===== config.mk =====
export PLATFORM = asap7
export DESIGN_NAME = alu_sequencer_flat
export DESIGN_NICKNAME = d
export VERILOG_FILES = /design/src/rtl/alu_sequencer_pkg.sv /design/src/rtl/alu_sequencer_if.sv /design/src/rtl/alu_sequencer_bin2bcd_dd.sv /design/src/rtl/alu_sequencer.sv /design/src/flat_wrapper.sv
export SDC_FILE = /design/constraint.sdc
export NUM_CORES = 1
export LEC_CHECK = 0
export ABC_AREA = 1
export ABC_CLOCK_PERIOD_IN_PS = 750
export BUFFER_PORTS_ARGS = -buffer_cell BUFx2_ASAP7_75t_R
export CORE_ASPECT_RATIO = 0.5
export CORE_UTILIZATION = 50
export CORNER = BC
export CTS_CLUSTER_DIAMETER = 40
export CTS_CLUSTER_SIZE = 12
export DETAILED_ROUTE_END_ITERATION = 8
export PLACE_DENSITY_LB_ADDON = 0.25
export SYNTH_ARGS = -nofsm -noshare
export SYNTH_HDL_FRONTEND = slang
export SYNTH_SLANG_ARGS = --single-unit

===== constraint.sdc =====
# times in ps, capacitances in fF
create_clock -name clk -period 750 [get_ports clk]
set_clock_uncertainty 5 [all_clocks]
set_input_delay 150 -clock clk [delete_from_list [all_inputs] [get_ports clk]]
set_output_delay 150 -clock clk [all_outputs]
set_load 5 [all_outputs]

===== src/rtl/alu_sequencer_pkg.sv =====
// Shared calculator definitions: key/opcode codes, sequencer states, sizing defaults.
package calc_pkg;

    localparam int unsigned DIGITS  = 4;
    localparam int unsigned BIN_W   = 14;
    localparam int unsigned MAX_VAL = 9999;
    localparam int unsigned BCD_W   = 4 * DIGITS;
    localparam int unsigned CNT_W   = $clog2(BIN_W + 1);

    localparam logic [3:0] EQUAL = 4'd10;
    localparam logic [3:0] AC    = 4'd11;
    localparam logic [3:0] PLUS  = 4'd12;
    localparam logic [3:0] MINUS = 4'd13;
    localparam logic [3:0] MULT  = 4'd14;
    localparam logic [3:0] DIV   = 4'd15;

    typedef enum logic [2:0] {
        S_IDLE,
        S_IN_CONV,
        S_EXEC,
        S_OUT_CONV,
        S_DONE
    } seq_state_t;

endpackage


===== src/rtl/alu_sequencer_if.sv =====
// Request/result bundle between the keypad FSM (master) and the ALU sequencer (slave).
interface alu_sequencer_if;
    import calc_pkg::*;

    logic             start;
    logic [3:0]       op;
    logic [BCD_W-1:0] num1_bcd;
    logic [BCD_W-1:0] num2_bcd;
    logic             busy;
    logic             done;
    logic [BCD_W-1:0] result_bcd;
    logic             neg;
    logic             err;

    modport master (
        output start, op, num1_bcd, num2_bcd,
        input  busy, done, result_bcd, neg, err
    );

    modport slave (
        input  start, op, num1_bcd, num2_bcd,
        output busy, done, result_bcd, neg, err
    );

endinterface


===== src/rtl/alu_sequencer_bin2bcd_dd.sv =====
// Iterative double-dabble binary-to-BCD converter; one bit per clock, load edge included.
module bin2bcd_dd #(
    parameter int unsigned BIN_W  = calc_pkg::BIN_W,
    parameter int unsigned DIGITS = calc_pkg::DIGITS
) (
    input  logic                  clk,
    input  logic                  reset,
    input  logic                  load,
    input  logic [BIN_W-1:0]      bin,
    output logic                  busy,
    output logic                  done,
    output logic [4*DIGITS-1:0]   bcd
);

    localparam int unsigned BCD_W = 4 * DIGITS;
    localparam int unsigned CNT_W = $clog2(BIN_W + 1);

    logic [BIN_W-1:0] bin_q;
    logic [CNT_W-1:0] cnt_q;

    // Add 3 to every digit >= 5, then shift left pulling in the next binary bit.
    function automatic logic [BCD_W-1:0] dd_step(input logic [BCD_W-1:0] v, input logic bit_in);
        logic [BCD_W-1:0] a;
        a = v;
        for (int i = 0; i < int'(DIGITS); i++) begin
            if (a[4*i +: 4] >= 4'd5) begin
                a[4*i +: 4] = a[4*i +: 4] + 4'd3;
            end
        end
        return {a[BCD_W-2:0], bit_in};
    endfunction

    // Load performs the first shift (adjusting an all-zero BCD is a no-op); BIN_W-1 steps follow.
    always_ff @(posedge clk or posedge reset) begin
        if (reset) begin
            bin_q <= '0;
            cnt_q <= '0;
            busy  <= 1'b0;
            done  <= 1'b0;
            bcd   <= '0;
        end else begin
            done <= 1'b0;
            if (load) begin
                bcd   <= {(BCD_W-1)'(0), bin[BIN_W-1]};
                bin_q <= {bin[BIN_W-2:0], 1'b0};
                cnt_q <= CNT_W'(BIN_W - 1);
                busy  <= 1'b1;
            end else if (busy) begin
                bcd   <= dd_step(bcd, bin_q[BIN_W-1]);
                bin_q <= {bin_q[BIN_W-2:0], 1'b0};
                cnt_q <= cnt_q - 1'b1;
                if (cnt_q == CNT_W'(1)) begin
                    busy <= 1'b0;
                    done <= 1'b1;
                end
            end
        end
    end

endmodule


===== src/rtl/alu_sequencer.sv =====
// Multi-cycle BCD calculator engine: BCD->binary, add/sub/mul/div, binary->BCD.
module alu_sequencer
    import calc_pkg::*;
(
    input  logic           clk,
    input  logic           reset,
    alu_sequencer_if.slave bus
);

    localparam logic [BIN_W:0]     MAX_SUM  = (BIN_W + 1)'(MAX_VAL);
    localparam logic [2*BIN_W-1:0] MAX_PROD = (2 * BIN_W)'(MAX_VAL);

    seq_state_t         state_q, state_d;
    logic [CNT_W-1:0]   cnt_q;
    logic [3:0]         op_q;
    logic [BCD_W-1:0]   n1_q, n2_q;
    logic [BIN_W-1:0]   acc1_q, acc2_q;
    logic               bad_q;
    logic               neg_pend_q;
    logic [2*BIN_W-1:0] prod_q;

    logic [3:0]         digit1, digit2;
    logic [BIN_W-1:0]   acc1_d, acc2_d;
    logic               digit_bad;
    logic [BIN_W:0]     add_sum;
    logic               a_ge_b;
    logic [BIN_W-1:0]   diff;
    logic [BIN_W:0]     mul_sum;
    logic [2*BIN_W-1:0] mul_next;
    logic [BIN_W:0]     div_shift;
    logic               div_ge;
    logic [BIN_W-1:0]   div_trial;
    logic [2*BIN_W-1:0] div_next;

    logic               accept_c;
    logic               fail_c;
    logic               conv_load_c;
    logic [BIN_W-1:0]   conv_val_c;
    logic               conv_busy;
    logic               conv_done;
    logic [BCD_W-1:0]   conv_bcd;

    // Operand digit conversion, MS digit first.
    assign digit1    = n1_q[BCD_W-1 -: 4];
    assign digit2    = n2_q[BCD_W-1 -: 4];
    assign acc1_d    = acc1_q * BIN_W'(10) + BIN_W'(digit1);
    assign acc2_d    = acc2_q * BIN_W'(10) + BIN_W'(digit2);
    assign digit_bad = (digit1 > 4'd9) || (digit2 > 4'd9);

    // Single-cycle add/sub; subtraction yields a magnitude plus sign.
    assign add_sum = {1'b0, acc1_q} + {1'b0, acc2_q};
    assign a_ge_b  = acc1_q >= acc2_q;
    assign diff    = a_ge_b ? (acc1_q - acc2_q) : (acc2_q - acc1_q);

    // Shift-add multiply: {partial, multiplier} shifts right, multiplicand added on LSB.
    assign mul_sum  = {1'b0, prod_q[2*BIN_W-1:BIN_W]} + (prod_q[0] ? {1'b0, acc1_q} : '0);
    assign mul_next = {mul_sum, prod_q[BIN_W-1:1]};

    // Restoring divide: {remainder, dividend/quotient} shifts left one bit per step.
    assign div_shift = prod_q[2*BIN_W-1:BIN_W-1];
    assign div_ge    = div_shift >= {1'b0, acc2_q};
    assign div_trial = div_shift[BIN_W-1:0] - acc2_q;
    assign div_next  = div_ge ? {div_trial, prod_q[BIN_W-2:0], 1'b1}
                              : {div_shift[BIN_W-1:0], prod_q[BIN_W-2:0], 1'b0};

    // State register.
    always_ff @(posedge clk or posedge reset) begin
        if (reset) begin
            state_q <= S_IDLE;
        end else begin
            state_q <= state_d;
        end
    end

    // Next-state decode; error exits bypass output conversion.
    always_comb begin
        state_d     = state_q;
        accept_c    = 1'b0;
        fail_c      = 1'b0;
        conv_load_c = 1'b0;
        conv_val_c  = '0;
        case (state_q)
            S_IDLE: begin
                if (bus.start && (bus.op >= PLUS)) begin
                    accept_c = 1'b1;
                    state_d  = S_IN_CONV;
                end
            end
            S_IN_CONV: begin
                if (cnt_q == '0) begin
                    state_d = S_EXEC;
                end
            end
            S_EXEC: begin
                if (bad_q || ((op_q == DIV) && (acc2_q == '0))) begin
                    fail_c = 1'b1;
                end else begin
                    case (op_q)
                        PLUS: begin
                            if (add_sum > MAX_SUM) begin
                                fail_c = 1'b1;
                            end else begin
                                conv_load_c = 1'b1;
                                conv_val_c  = add_sum[BIN_W-1:0];
                            end
                        end
                        MINUS: begin
                            conv_load_c = 1'b1;
                            conv_val_c  = diff;
                        end
                        MULT: begin
                            if (cnt_q == '0) begin
                                if (mul_next > MAX_PROD) begin
                                    fail_c = 1'b1;
                                end else begin
                                    conv_load_c = 1'b1;
                                    conv_val_c  = mul_next[BIN_W-1:0];
                                end
                            end
                        end
                        default: begin
                            if (cnt_q == '0) begin
                                conv_load_c = 1'b1;
                                conv_val_c  = div_next[BIN_W-1:0];
                            end
                        end
                    endcase
                end
                if (fail_c) begin
                    state_d = S_DONE;
                end else if (conv_load_c) begin
                    state_d = S_OUT_CONV;
                end
            end
            S_OUT_CONV: begin
                if (conv_done) begin
                    state_d = S_DONE;
                end
            end
            S_DONE: begin
                state_d = S_IDLE;
            end
            default: begin
                state_d = S_IDLE;
            end
        endcase
    end

    // Datapath and registered outputs.
    always_ff @(posedge clk or posedge reset) begin
        if (reset) begin
            cnt_q          <= '0;
            op_q           <= '0;
            n1_q           <= '0;
            n2_q           <= '0;
            acc1_q         <= '0;
            acc2_q         <= '0;
            bad_q          <= 1'b0;
            neg_pend_q     <= 1'b0;
            prod_q         <= '0;
            bus.busy       <= 1'b0;
            bus.done       <= 1'b0;
            bus.result_bcd <= '0;
            bus.neg        <= 1'b0;
            bus.err        <= 1'b0;
        end else begin
            bus.busy <= (state_d != S_IDLE) || conv_busy;
            bus.done <= (state_d == S_DONE);
            case (state_q)
                S_IDLE: begin
                    if (accept_c) begin
                        op_q           <= bus.op;
                        n1_q           <= bus.num1_bcd;
                        n2_q           <= bus.num2_bcd;
                        acc1_q         <= '0;
                        acc2_q         <= '0;
                        bad_q          <= 1'b0;
                        neg_pend_q     <= 1'b0;
                        cnt_q          <= CNT_W'(DIGITS - 1);
                        bus.result_bcd <= '0;
                        bus.neg        <= 1'b0;
                        bus.err        <= 1'b0;
                    end
                end
                S_IN_CONV: begin
                    acc1_q <= acc1_d;
                    acc2_q <= acc2_d;
                    n1_q   <= {n1_q[BCD_W-5:0], 4'h0};
                    n2_q   <= {n2_q[BCD_W-5:0], 4'h0};
                    bad_q  <= bad_q | digit_bad;
                    cnt_q  <= cnt_q - 1'b1;
                    if (cnt_q == '0) begin
                        cnt_q  <= CNT_W'(BIN_W - 1);
                        prod_q <= (op_q == MULT) ? {BIN_W'(0), acc2_d} : {BIN_W'(0), acc1_d};
                    end
                end
                S_EXEC: begin
                    cnt_q      <= cnt_q - 1'b1;
                    prod_q     <= (op_q == MULT) ? mul_next : div_next;
                    neg_pend_q <= (op_q == MINUS) && !a_ge_b;
                    if (fail_c) begin
                        bus.err <= 1'b1;
                    end
                end
                S_OUT_CONV: begin
                    if (conv_done) begin
                        bus.result_bcd <= conv_bcd;
                        bus.neg        <= neg_pend_q;
                    end
                end
                default: begin
                end
            endcase
        end
    end

    bin2bcd_dd #(
        .BIN_W  (BIN_W),
        .DIGITS (DIGITS)
    ) u_bin2bcd (
        .clk   (clk),
        .reset (reset),
        .load  (conv_load_c),
        .bin   (conv_val_c),
        .busy  (conv_busy),
        .done  (conv_done),
        .bcd   (conv_bcd)
    );

endmodule


===== src/flat_wrapper.sv =====
// flat-port wrapper written by rule: the top's interface ports become plain ports
module alu_sequencer_flat import calc_pkg::*;
  (clk, reset, bus_start, bus_op, bus_num1_bcd, bus_num2_bcd, bus_busy, bus_done, bus_result_bcd, bus_neg, bus_err);
  alu_sequencer_if bus_i ();
  input  logic clk;
  input  logic reset;
  input wire logic [$bits(bus_i.start)-1:0] bus_start;
  input wire logic [$bits(bus_i.op)-1:0] bus_op;
  input wire logic [$bits(bus_i.num1_bcd)-1:0] bus_num1_bcd;
  input wire logic [$bits(bus_i.num2_bcd)-1:0] bus_num2_bcd;
  output wire logic [$bits(bus_i.busy)-1:0] bus_busy;
  output wire logic [$bits(bus_i.done)-1:0] bus_done;
  output wire logic [$bits(bus_i.result_bcd)-1:0] bus_result_bcd;
  output wire logic [$bits(bus_i.neg)-1:0] bus_neg;
  output wire logic [$bits(bus_i.err)-1:0] bus_err;
  assign bus_i.start = bus_start;
  assign bus_i.op = bus_op;
  assign bus_i.num1_bcd = bus_num1_bcd;
  assign bus_i.num2_bcd = bus_num2_bcd;
  assign bus_busy = bus_i.busy;
  assign bus_done = bus_i.done;
  assign bus_result_bcd = bus_i.result_bcd;
  assign bus_neg = bus_i.neg;
  assign bus_err = bus_i.err;
  alu_sequencer u_core (.clk(clk), .reset(reset), .bus(bus_i));
endmodule

==> summary.txt, run 1 <==
Global route
  • M3 GRT Util: 0.2156
  • M4 GRT Util: 0.03428
  • M2 GRT Util: 0.3054
  • GRT overflow: 0
  • Vias in the first global route: roughly 14000
  • First-pass GRT wire length: slightly below 8000 µm
  • Layer with the highest usage: M2
  • Largest net degree at the start of global routing: 123
  • Gr usage total: 0.1163

Drt
  • Pre-antenna DRT Iters: 4
  • DRT antenna net count: 0
  • DR iter-0 viols: 376
  • Routed vias: 15890
  • DR WL/cell: ~2.5 µm
  • # DRC: 0
  • Routed WL: 5103 µm
  • Vias per inst: around 7.7

STA
  • Max frequency: 1680 MHz
  • Final setup viols: 0
  • RSZ-0062 raised after global routing: false
  • Min Tclk post-route: 595.3 ps
  • Tightest Pin Transition: 248.6 ps
  • Post-Route Setup TNS: 0 ps
  • Final period util: 0.7937
  • WHS: 33.37 ps
  • Hold Vio Cnt, Final: 0
  • Pins over their slew limit: 0
  • Slew headroom: 0.2230

Floorplanning
  • Die X: 31.49 µm
  • Die Y: 16.74 µm
  • Row count: 54
  • Die ar.: around 530 µm²
  • Core Area: 429.1 µm²
  • Num ports: 59
  • Initial core utilization: 0.5066

Critical path
  • Worst EP arrival: 633 ps
  • CP max FO: 18
  • R2R cell count: 20
  • Setup Crit Path Kind: flop to flop
  • Crit-path cells: INVx1, FAx1, FAx1, INVx1, FAx1, FAx1, INVx1, NOR2x1, OA22x2, AOI211x1, AOI21x1, NAND2x1, NAND2x1, AND2x2, NAND2x1, OAI21x1, INVx1, OAI21x1, AOI21x1, OAI21x1
  • Startpoint types: flop
  • FF-to-FF End: u_core.prod_q[16]
  • Endpoint type of the worst setup path: flop
  • Worst reg-to-reg setup slack: 155 ps
  • Reg-to-Reg Start: u_core.acc2_q[1]
  • Critical-path top delay cell: DFFASRHQNx1
  • WP data required: 788 ps
  • CP max stage delay: 83 ps

Clock network
  • Clk Latency, worst-skew pair: between 60 and 70 ps
  • CTS root buffer: BUFx8
  • Inserted Clock Buffers: 17
  • Hold Buf Count CTS: 0
  • CTS clk-pin slew, worst paths: 12 ps
  • Post-CTS Resized: 0
  • # clock sinks: around 160
  • Longest Clk Path Bufs: 2
  • H-tree level count: 4
  • TritonCTS clock tree: done
  • Setup Buffers After CTS: 0

Final layout
  • Fin util: 0.5459
  • Nets: 1979
  • ANT cells: 0
  • Share of layout cells above drive strength 1: 0.2161
  • Cell area after layout: 234.2 µm²
  • Layout area overhead: 7.761%

Yosys
  • Main combinational cell family by area after synthesis: compound AO/OA/AOI/OAI gates
  • Cell variety after synth: 46
  • Xor/xnor share of the synthesized area: 0.1005
  • Post-Syn Area per Cell: between 0.1 and 0.15 µm²
  • Compound-gate portion of the synthesized area: 0.2582
  • Mapped Area: 217.4 µm²
  • Post-synthesis adder-cell area fraction: 0.02207
  • Post-synth top area cell: DFFASRHQNx1
  • Synth Register Bits: around 160
  • Synth cell count leaders: 282 x INVx1, 185 x NOR2x1, 166 x NAND2x1
  • Post-synth top flop: DFFASRHQNx1
  • Syn Inst Count: roughly 1800
  • Most common cell in the netlist: INVx1
  • Post-synth top area share: 0.2703
  • Post-synthesis simple-gate area fraction: 0.2522
  • Post-synth ARST share: 1.000
  • Area contributors post-synth: DFFASRHQNx1 27%, XOR2x2 8.0%, NOR2x1 7.4%
  • Sequential area share after synthesis: 0.2703
  • Ys Warns: 1

Power
  • Peak supply drop: 4.515 mV
  • Power, Total: 3601 µW
  • PD cells: 15380 nW/µm²
  • Leak: 0.1311 µW

Placed design
  • IO Port Bufs: 58
  • DP HPWL: 3882 µm
  • DP Area: 225.2 µm²
  • Placer Congestion: ~0.63

Flow run
  • Max_cap viols: 0

Worst hold path
  • Hold path endpoint: u_core.op_q[3]
  • WHS Path Cells: 1
  • Hold Path Class: flop to flop
  • Hold_sp: u_core.op_q[3]

Outcome
  • Status: finished, final reports clean
power by group:
| group | internal [µW] | switching [µW] | total, µW |
|---|---|---|---|
| Sequential | 409 | 196 | 605 |
| Clock | 222 | 167 | 389 |
| Combinational | 1110 | 1500 | 2610 |
flip-flops by register name, summed over array words and instances (netlist names):
name,count
u_core.acc1_q,14
u_core.acc2_q,14
u_core.bad_q,1
u_core.bus.busy,1
u_core.bus.done,1
u_core.bus.err,1
u_core.bus.neg,1
u_core.bus.result_bcd,16
u_core.cnt_q,4
u_core.n1_q,16
u_core.n2_q,16
u_core.neg_pend_q,1
u_core.op_q,4
u_core.prod_q,28
u_core.state_q,2
u_core.u_bin2bcd.bcd,16
u_core.u_bin2bcd.bin_q,13
u_core.u_bin2bcd.busy,1
u_core.u_bin2bcd.cnt_q,4
u_core.u_bin2bcd.done,1
layer usage:
layer / wire [µm] / part of all wire / vias to the layer above
M1: - / - / 5834
M2: 2071 / 0.41 / 8931
M3: 2312 / 0.45 / 1036
M4: 648 / 0.13 / 82
M5: 70 / 0.014 / 2
M6: 0 / 0 / 0
M7: 0 / 0 / -
layout make-up:
cell class,count,area [µm²]
multi-input cells,1230,137.6
well taps,136,3.966
repair buffers,66,5.453
tie cells,155,6.780
fillers,2338,194.9
clock inverters,14,3.003
clock buffers,18,5.380
inverters,296,13.31
flip-flops and latches,155,58.76
per-stage QoR:
step                std cells  worst slack, ps
floorplan                1922            283.8
CTS                      2068            162.9
finish                   2070            154.7
detailed placement       2036            165.4
global placement         2036            175.8
global route             2070            136.0
how the worst max path moves through the flow:
stage | from | end | slack [ps]
final | u_core.acc2_q[1] | u_core.prod_q[16] | 155
after detailed placement | u_core.acc2_q[1] | u_core.prod_q[27] | 165
after CTS | u_core.acc2_q[1] | u_core.prod_q[27] | 163
after global routing | u_core.acc2_q[1] | u_core.prod_q[16] | 136
after floorplan | u_core.acc2_q[1] | u_core.prod_q[27] | 284
after global placement | u_core.acc2_q[1] | u_core.prod_q[27] | 176
logic make-up (layout without fill, tap and decap cells):
| family | Yosys count | after routing |
|---|---|---|
| buf+inv | 382 | 394 |
| compound gates | 499 | 499 |
| fa+ha+maj | 26 | 26 |
| other cells | 1 | 155 |
| simple gates | 569 | 569 |
| flops | 155 | 155 |
| xor+xnor | 136 | 136 |
placed cells by master (no fill, tap or decap), types with 19 or more instances in the layout:
master	netlist	final
XOR2x2	108	108
NOR2x1	185	185
AO32x1	26	26
AOI21x1	84	84
AND3x1	65	65
OA21x2	53	53
AO21x1	130	130
XNOR2x2	26	26
FAx1	19	19
NAND3x1	27	27
INVx1	282	281
NAND2x1	166	166
TIEHIx1	1	155
OAI21x1	121	121
DFFASRHQNx1	155	155
BUFx2	56	59
OAI22x1	23	23
AO221x1	23	23
AND2x2	72	72
worst max-delay path: cells and delay by family, from the launching register on:
kind                       cells  cell delay (ps)
AOI/OAI and AO/OA              7              150
adders and majority gates      4              112
buffers and inverters          4              157
DFF                            1               83
and+or+nand+nor                5               59
Note: power is estimated with default switching activity, not from simulation.
==> run 2, diff against run 1 <==
Settings changed: ABC_CLOCK_PERIOD_IN_PS 750 to 560.
Clock period 750 ps to 560 ps, I/O delays scaled along.
==> run 2 against run 1 <==
Effect of this change: total power increased by 34%; combinational power grew 34%; via count is 0.45% higher; design area is 0.54% higher; utilization grew 0.29 points.
==> summary.txt, run 2 (same netlist as run 1, synthesis figures left out) <==
Outcome
  • Status: finished, final reports clean (unchanged)

Drt
  • Vias per inst: 7.667 (was 7.674)
  • Routed vias: 15960 (was 15890)
  • # DRC: 0 (unchanged)
  • DR iter-0 viols: 362 (was 376)
  • DRT antenna net count: 0 (unchanged)
  • Routed WL: 5116 µm (was 5103 µm)
  • Pre-antenna DRT Iters: 4 (unchanged)
  • DR WL/cell: 2.458 µm (was 2.465 µm)

STA
  • Max frequency: 2047 MHz (was 1680 MHz)
  • Final period util: 0.8726 (was 0.7937)
  • Final setup viols: 0 (unchanged)
  • Pins over their slew limit: 0 (unchanged)
  • Slew headroom: 0.2382 (was 0.2230)
  • Tightest Pin Transition: 243.8 ps (was 248.6 ps)
  • Hold Vio Cnt, Final: 0 (unchanged)
  • RSZ-0062 raised after global routing: false (unchanged)
  • Min Tclk post-route: 488.6 ps (was 595.3 ps)
  • Post-Route Setup TNS: 0 ps (unchanged)
  • Post-route setup slack: 71.37 ps (was 154.7 ps)

Global route
  • Gr usage total: 0.1175 (was 0.1163)
  • GRT overflow: 0 (unchanged)
  • Vias in the first global route: 14210 (was 13640)
  • Largest net degree at the start of global routing: 77 (was 123)
  • First-pass GRT wire length: 7828 µm (was 7710 µm)

Final layout
  • Fillers: 2363 (was 2338)
  • ANT cells: 0 (unchanged)
  • Cell area after layout: 235.5 µm² (was 234.2 µm²)
  • Top reg by flops: u_core.prod_q (unchanged)
  • Max reg flops: 28 (unchanged)
  • Multi-input logic area: 137.6 µm² (unchanged)
  • Layout area overhead: 8.338% (was 7.761%)
  • Nets: 1990 (was 1979)
  • Share of layout cells above drive strength 1: 0.2206 (was 0.2161)
  • Commonest non-fill, non-tap cells in the layout: 281 x INVx1, 185 x NOR2x1, 166 x NAND2x1, 155 x DFFASRHQNx1, 155 x TIEHIx1 (unchanged)
  • Commonest non-fill, non-tap cell in the layout: INVx1 (unchanged)
  • Reg area: 58.76 µm² (unchanged)

Clock network
  • Inserted Clock Buffers: 17 (unchanged)
  • Clk Latency, worst-skew pair: 64 ps (was 65 ps)
  • Hold Buf Count CTS: 0 (unchanged)
  • Post-CTS Resized: 0 (unchanged)
  • CTS root buffer: BUFx8 (unchanged)
  • Longest Clk Path Bufs: 2 (unchanged)
  • Setup Buffers After CTS: 0 (unchanged)
  • H-tree level count: 4 (unchanged)
  • # clock sinks: 155 (unchanged)
  • CTS clk-pin slew, worst paths: 12 ps (about the same)
  • TritonCTS clock tree: done (unchanged)

Critical path
  • CP max FO: 15 (was 18)
  • Crit-path cells: BUFx3, INVx1, NAND2x1, FAx1, FAx1, INVx1, AOI211x1, NOR2x1, XOR2x2, NAND2x1, NOR2x1, INVx1, NOR3x1, NAND3x1, NAND3x2, AOI21x1, INVx4, OAI22x1 (was INVx1, FAx1, FAx1, INVx1, FAx1, FAx1, INVx1, NOR2x1, OA22x2, AOI211x1, AOI21x1, NAND2x1, NAND2x1, AND2x2, NAND2x1, OAI21x1, INVx1, OAI21x1, AOI21x1, OAI21x1)
  • Critical-path top delay cell: AOI21x1 (was DFFASRHQNx1)
  • Worst EP arrival: 528 ps (was 633 ps)
  • WP data required: 599 ps (was 788 ps)
  • Startpoint types: flop (unchanged)
  • CP max stage delay: 46 ps (was 83 ps)
  • Setup Crit Path Kind: flop to flop (unchanged)
  • Endpoint type of the worst setup path: flop (unchanged)
  • Most frequent CP cell: INVx1
  • Crit path buf inv count: 5 (was 4)
  • CP top delay family: simple AND/OR/NAND/NOR gates (was buffers and inverters)

Floorplanning
  • Die ar.: 527.2 µm² (unchanged)
  • Initial core utilization: 0.5066 (unchanged)
  • Die X: 31.49 µm (unchanged)
  • Row count: 54 (unchanged)
  • Core Area: 429.1 µm² (unchanged)
  • Die Y: 16.74 µm (unchanged)
  • Num ports: 59 (unchanged)

Power
  • Peak supply drop: 6.271 mV (was 4.515 mV)
  • PD cells: 20490 nW/µm² (was 15380 nW/µm²)
  • Leak: 0.1316 µW (was 0.1311 µW)

Flow run
  • Max_cap viols: 0 (unchanged)

Placed design
  • IO Port Bufs: 58 (unchanged)
  • Placer Congestion: 0.6283 (was 0.6314)
  • DP Area: 226.3 µm² (was 225.2 µm²)
  • DP HPWL: 3958 µm (was 3882 µm)
  • Pre-CTS setup slack: 82.78 ps (was 165.4 ps)

Worst hold path
  • Hold Path Class: flop to flop (unchanged)
-- run 2: cell types whose count changed in the layout (fill, tap and decap cells not counted) --
cell	previous run	this run
INVx5	5	2
BUFx16f	18	16
CKINVDCx8	0	1
INVx3	5	3
CKINVDCx6p67	4	6
BUFx2	59	58
BUFx3	5	18
INVx4	3	6
-- run 2: worst paths after layout --
path | startpoint | endpoint | slack (ps) | cells after the start
setup reg to reg | u_core.acc1_q[1] | u_core.u_bin2bcd.bcd[7] | 71 | 18
hold / removal | u_core.u_bin2bcd.bcd[14] | u_core.u_bin2bcd.bcd[14] | 33 | 1
min in group asynchronous | reset | u_core.bus.result_bcd[10] | 60 | 2
hold reg to reg | u_core.u_bin2bcd.bcd[14] | u_core.u_bin2bcd.bcd[14] | 33 | 1
setup / recovery | u_core.acc1_q[1] | u_core.u_bin2bcd.bcd[7] | 71 | 18
max in group asynchronous | reset | u_core.prod_q[22] | 335 | 3
-- run 2: metal layers --
| metal | GRT usage | up-vias | wire length (µm) |
|---|---|---|---|
| M2 | 0.2919 | 8883 | 1963 |
| M3 | 0.2225 | 1117 | 2354 |
| M5 | 0.01813 | 0 | 94 |
| M7 | 0 | - | 0 |
| M1 | - | 5855 | - |
| M6 | 0 | 0 | 0 |
| M4 | 0.04273 | 101 | 704 |
-- run 2: through the flow --
step	util	total power (µW)	instances	hold WS, ps
3_3_place_gp	0.5275	4256	2049	32.40
5_1_grt	0.5488	4987	2081	34.33
4_1_cts	0.5488	4805	2081	32.89
6_report	0.5488	4826	2081	32.81
2_1_floorplan	-	3958	1922	31.17
3_5_place_dp	0.5275	4268	2049	32.83
-- run 2: layout make-up --
cell class,count,area share
multi-input combinational,1230,0.5842
tie,155,0.02879
timing repair buffer,77,0.02526
clock buffer,17,0.02254
sequential,155,0.2495
clock inverter,15,0.01628
tap,136,0.01684
inverter,296,0.05653
-- run 2: where the power goes --
group          total (µW)  internal [µW]  leakage (µW)  switching [µW]
Clock                 532            298       0.00683             234
Sequential            792            548        0.0167             245
Combinational        3500           1480         0.108            2020
Total                4830           2320         0.132            2500
-- run 2: worst register-to-register path, delay by kind of cell, from the launching register on --
kind                       cells  stage delay, ps
AOI/OAI and AO/OA              3              92
xor gates and xnor gates       1              27
adders and majority gates      2              56
buffers and inverters          5             123
DFF                            1              38
and+or+nand+nor                7             135
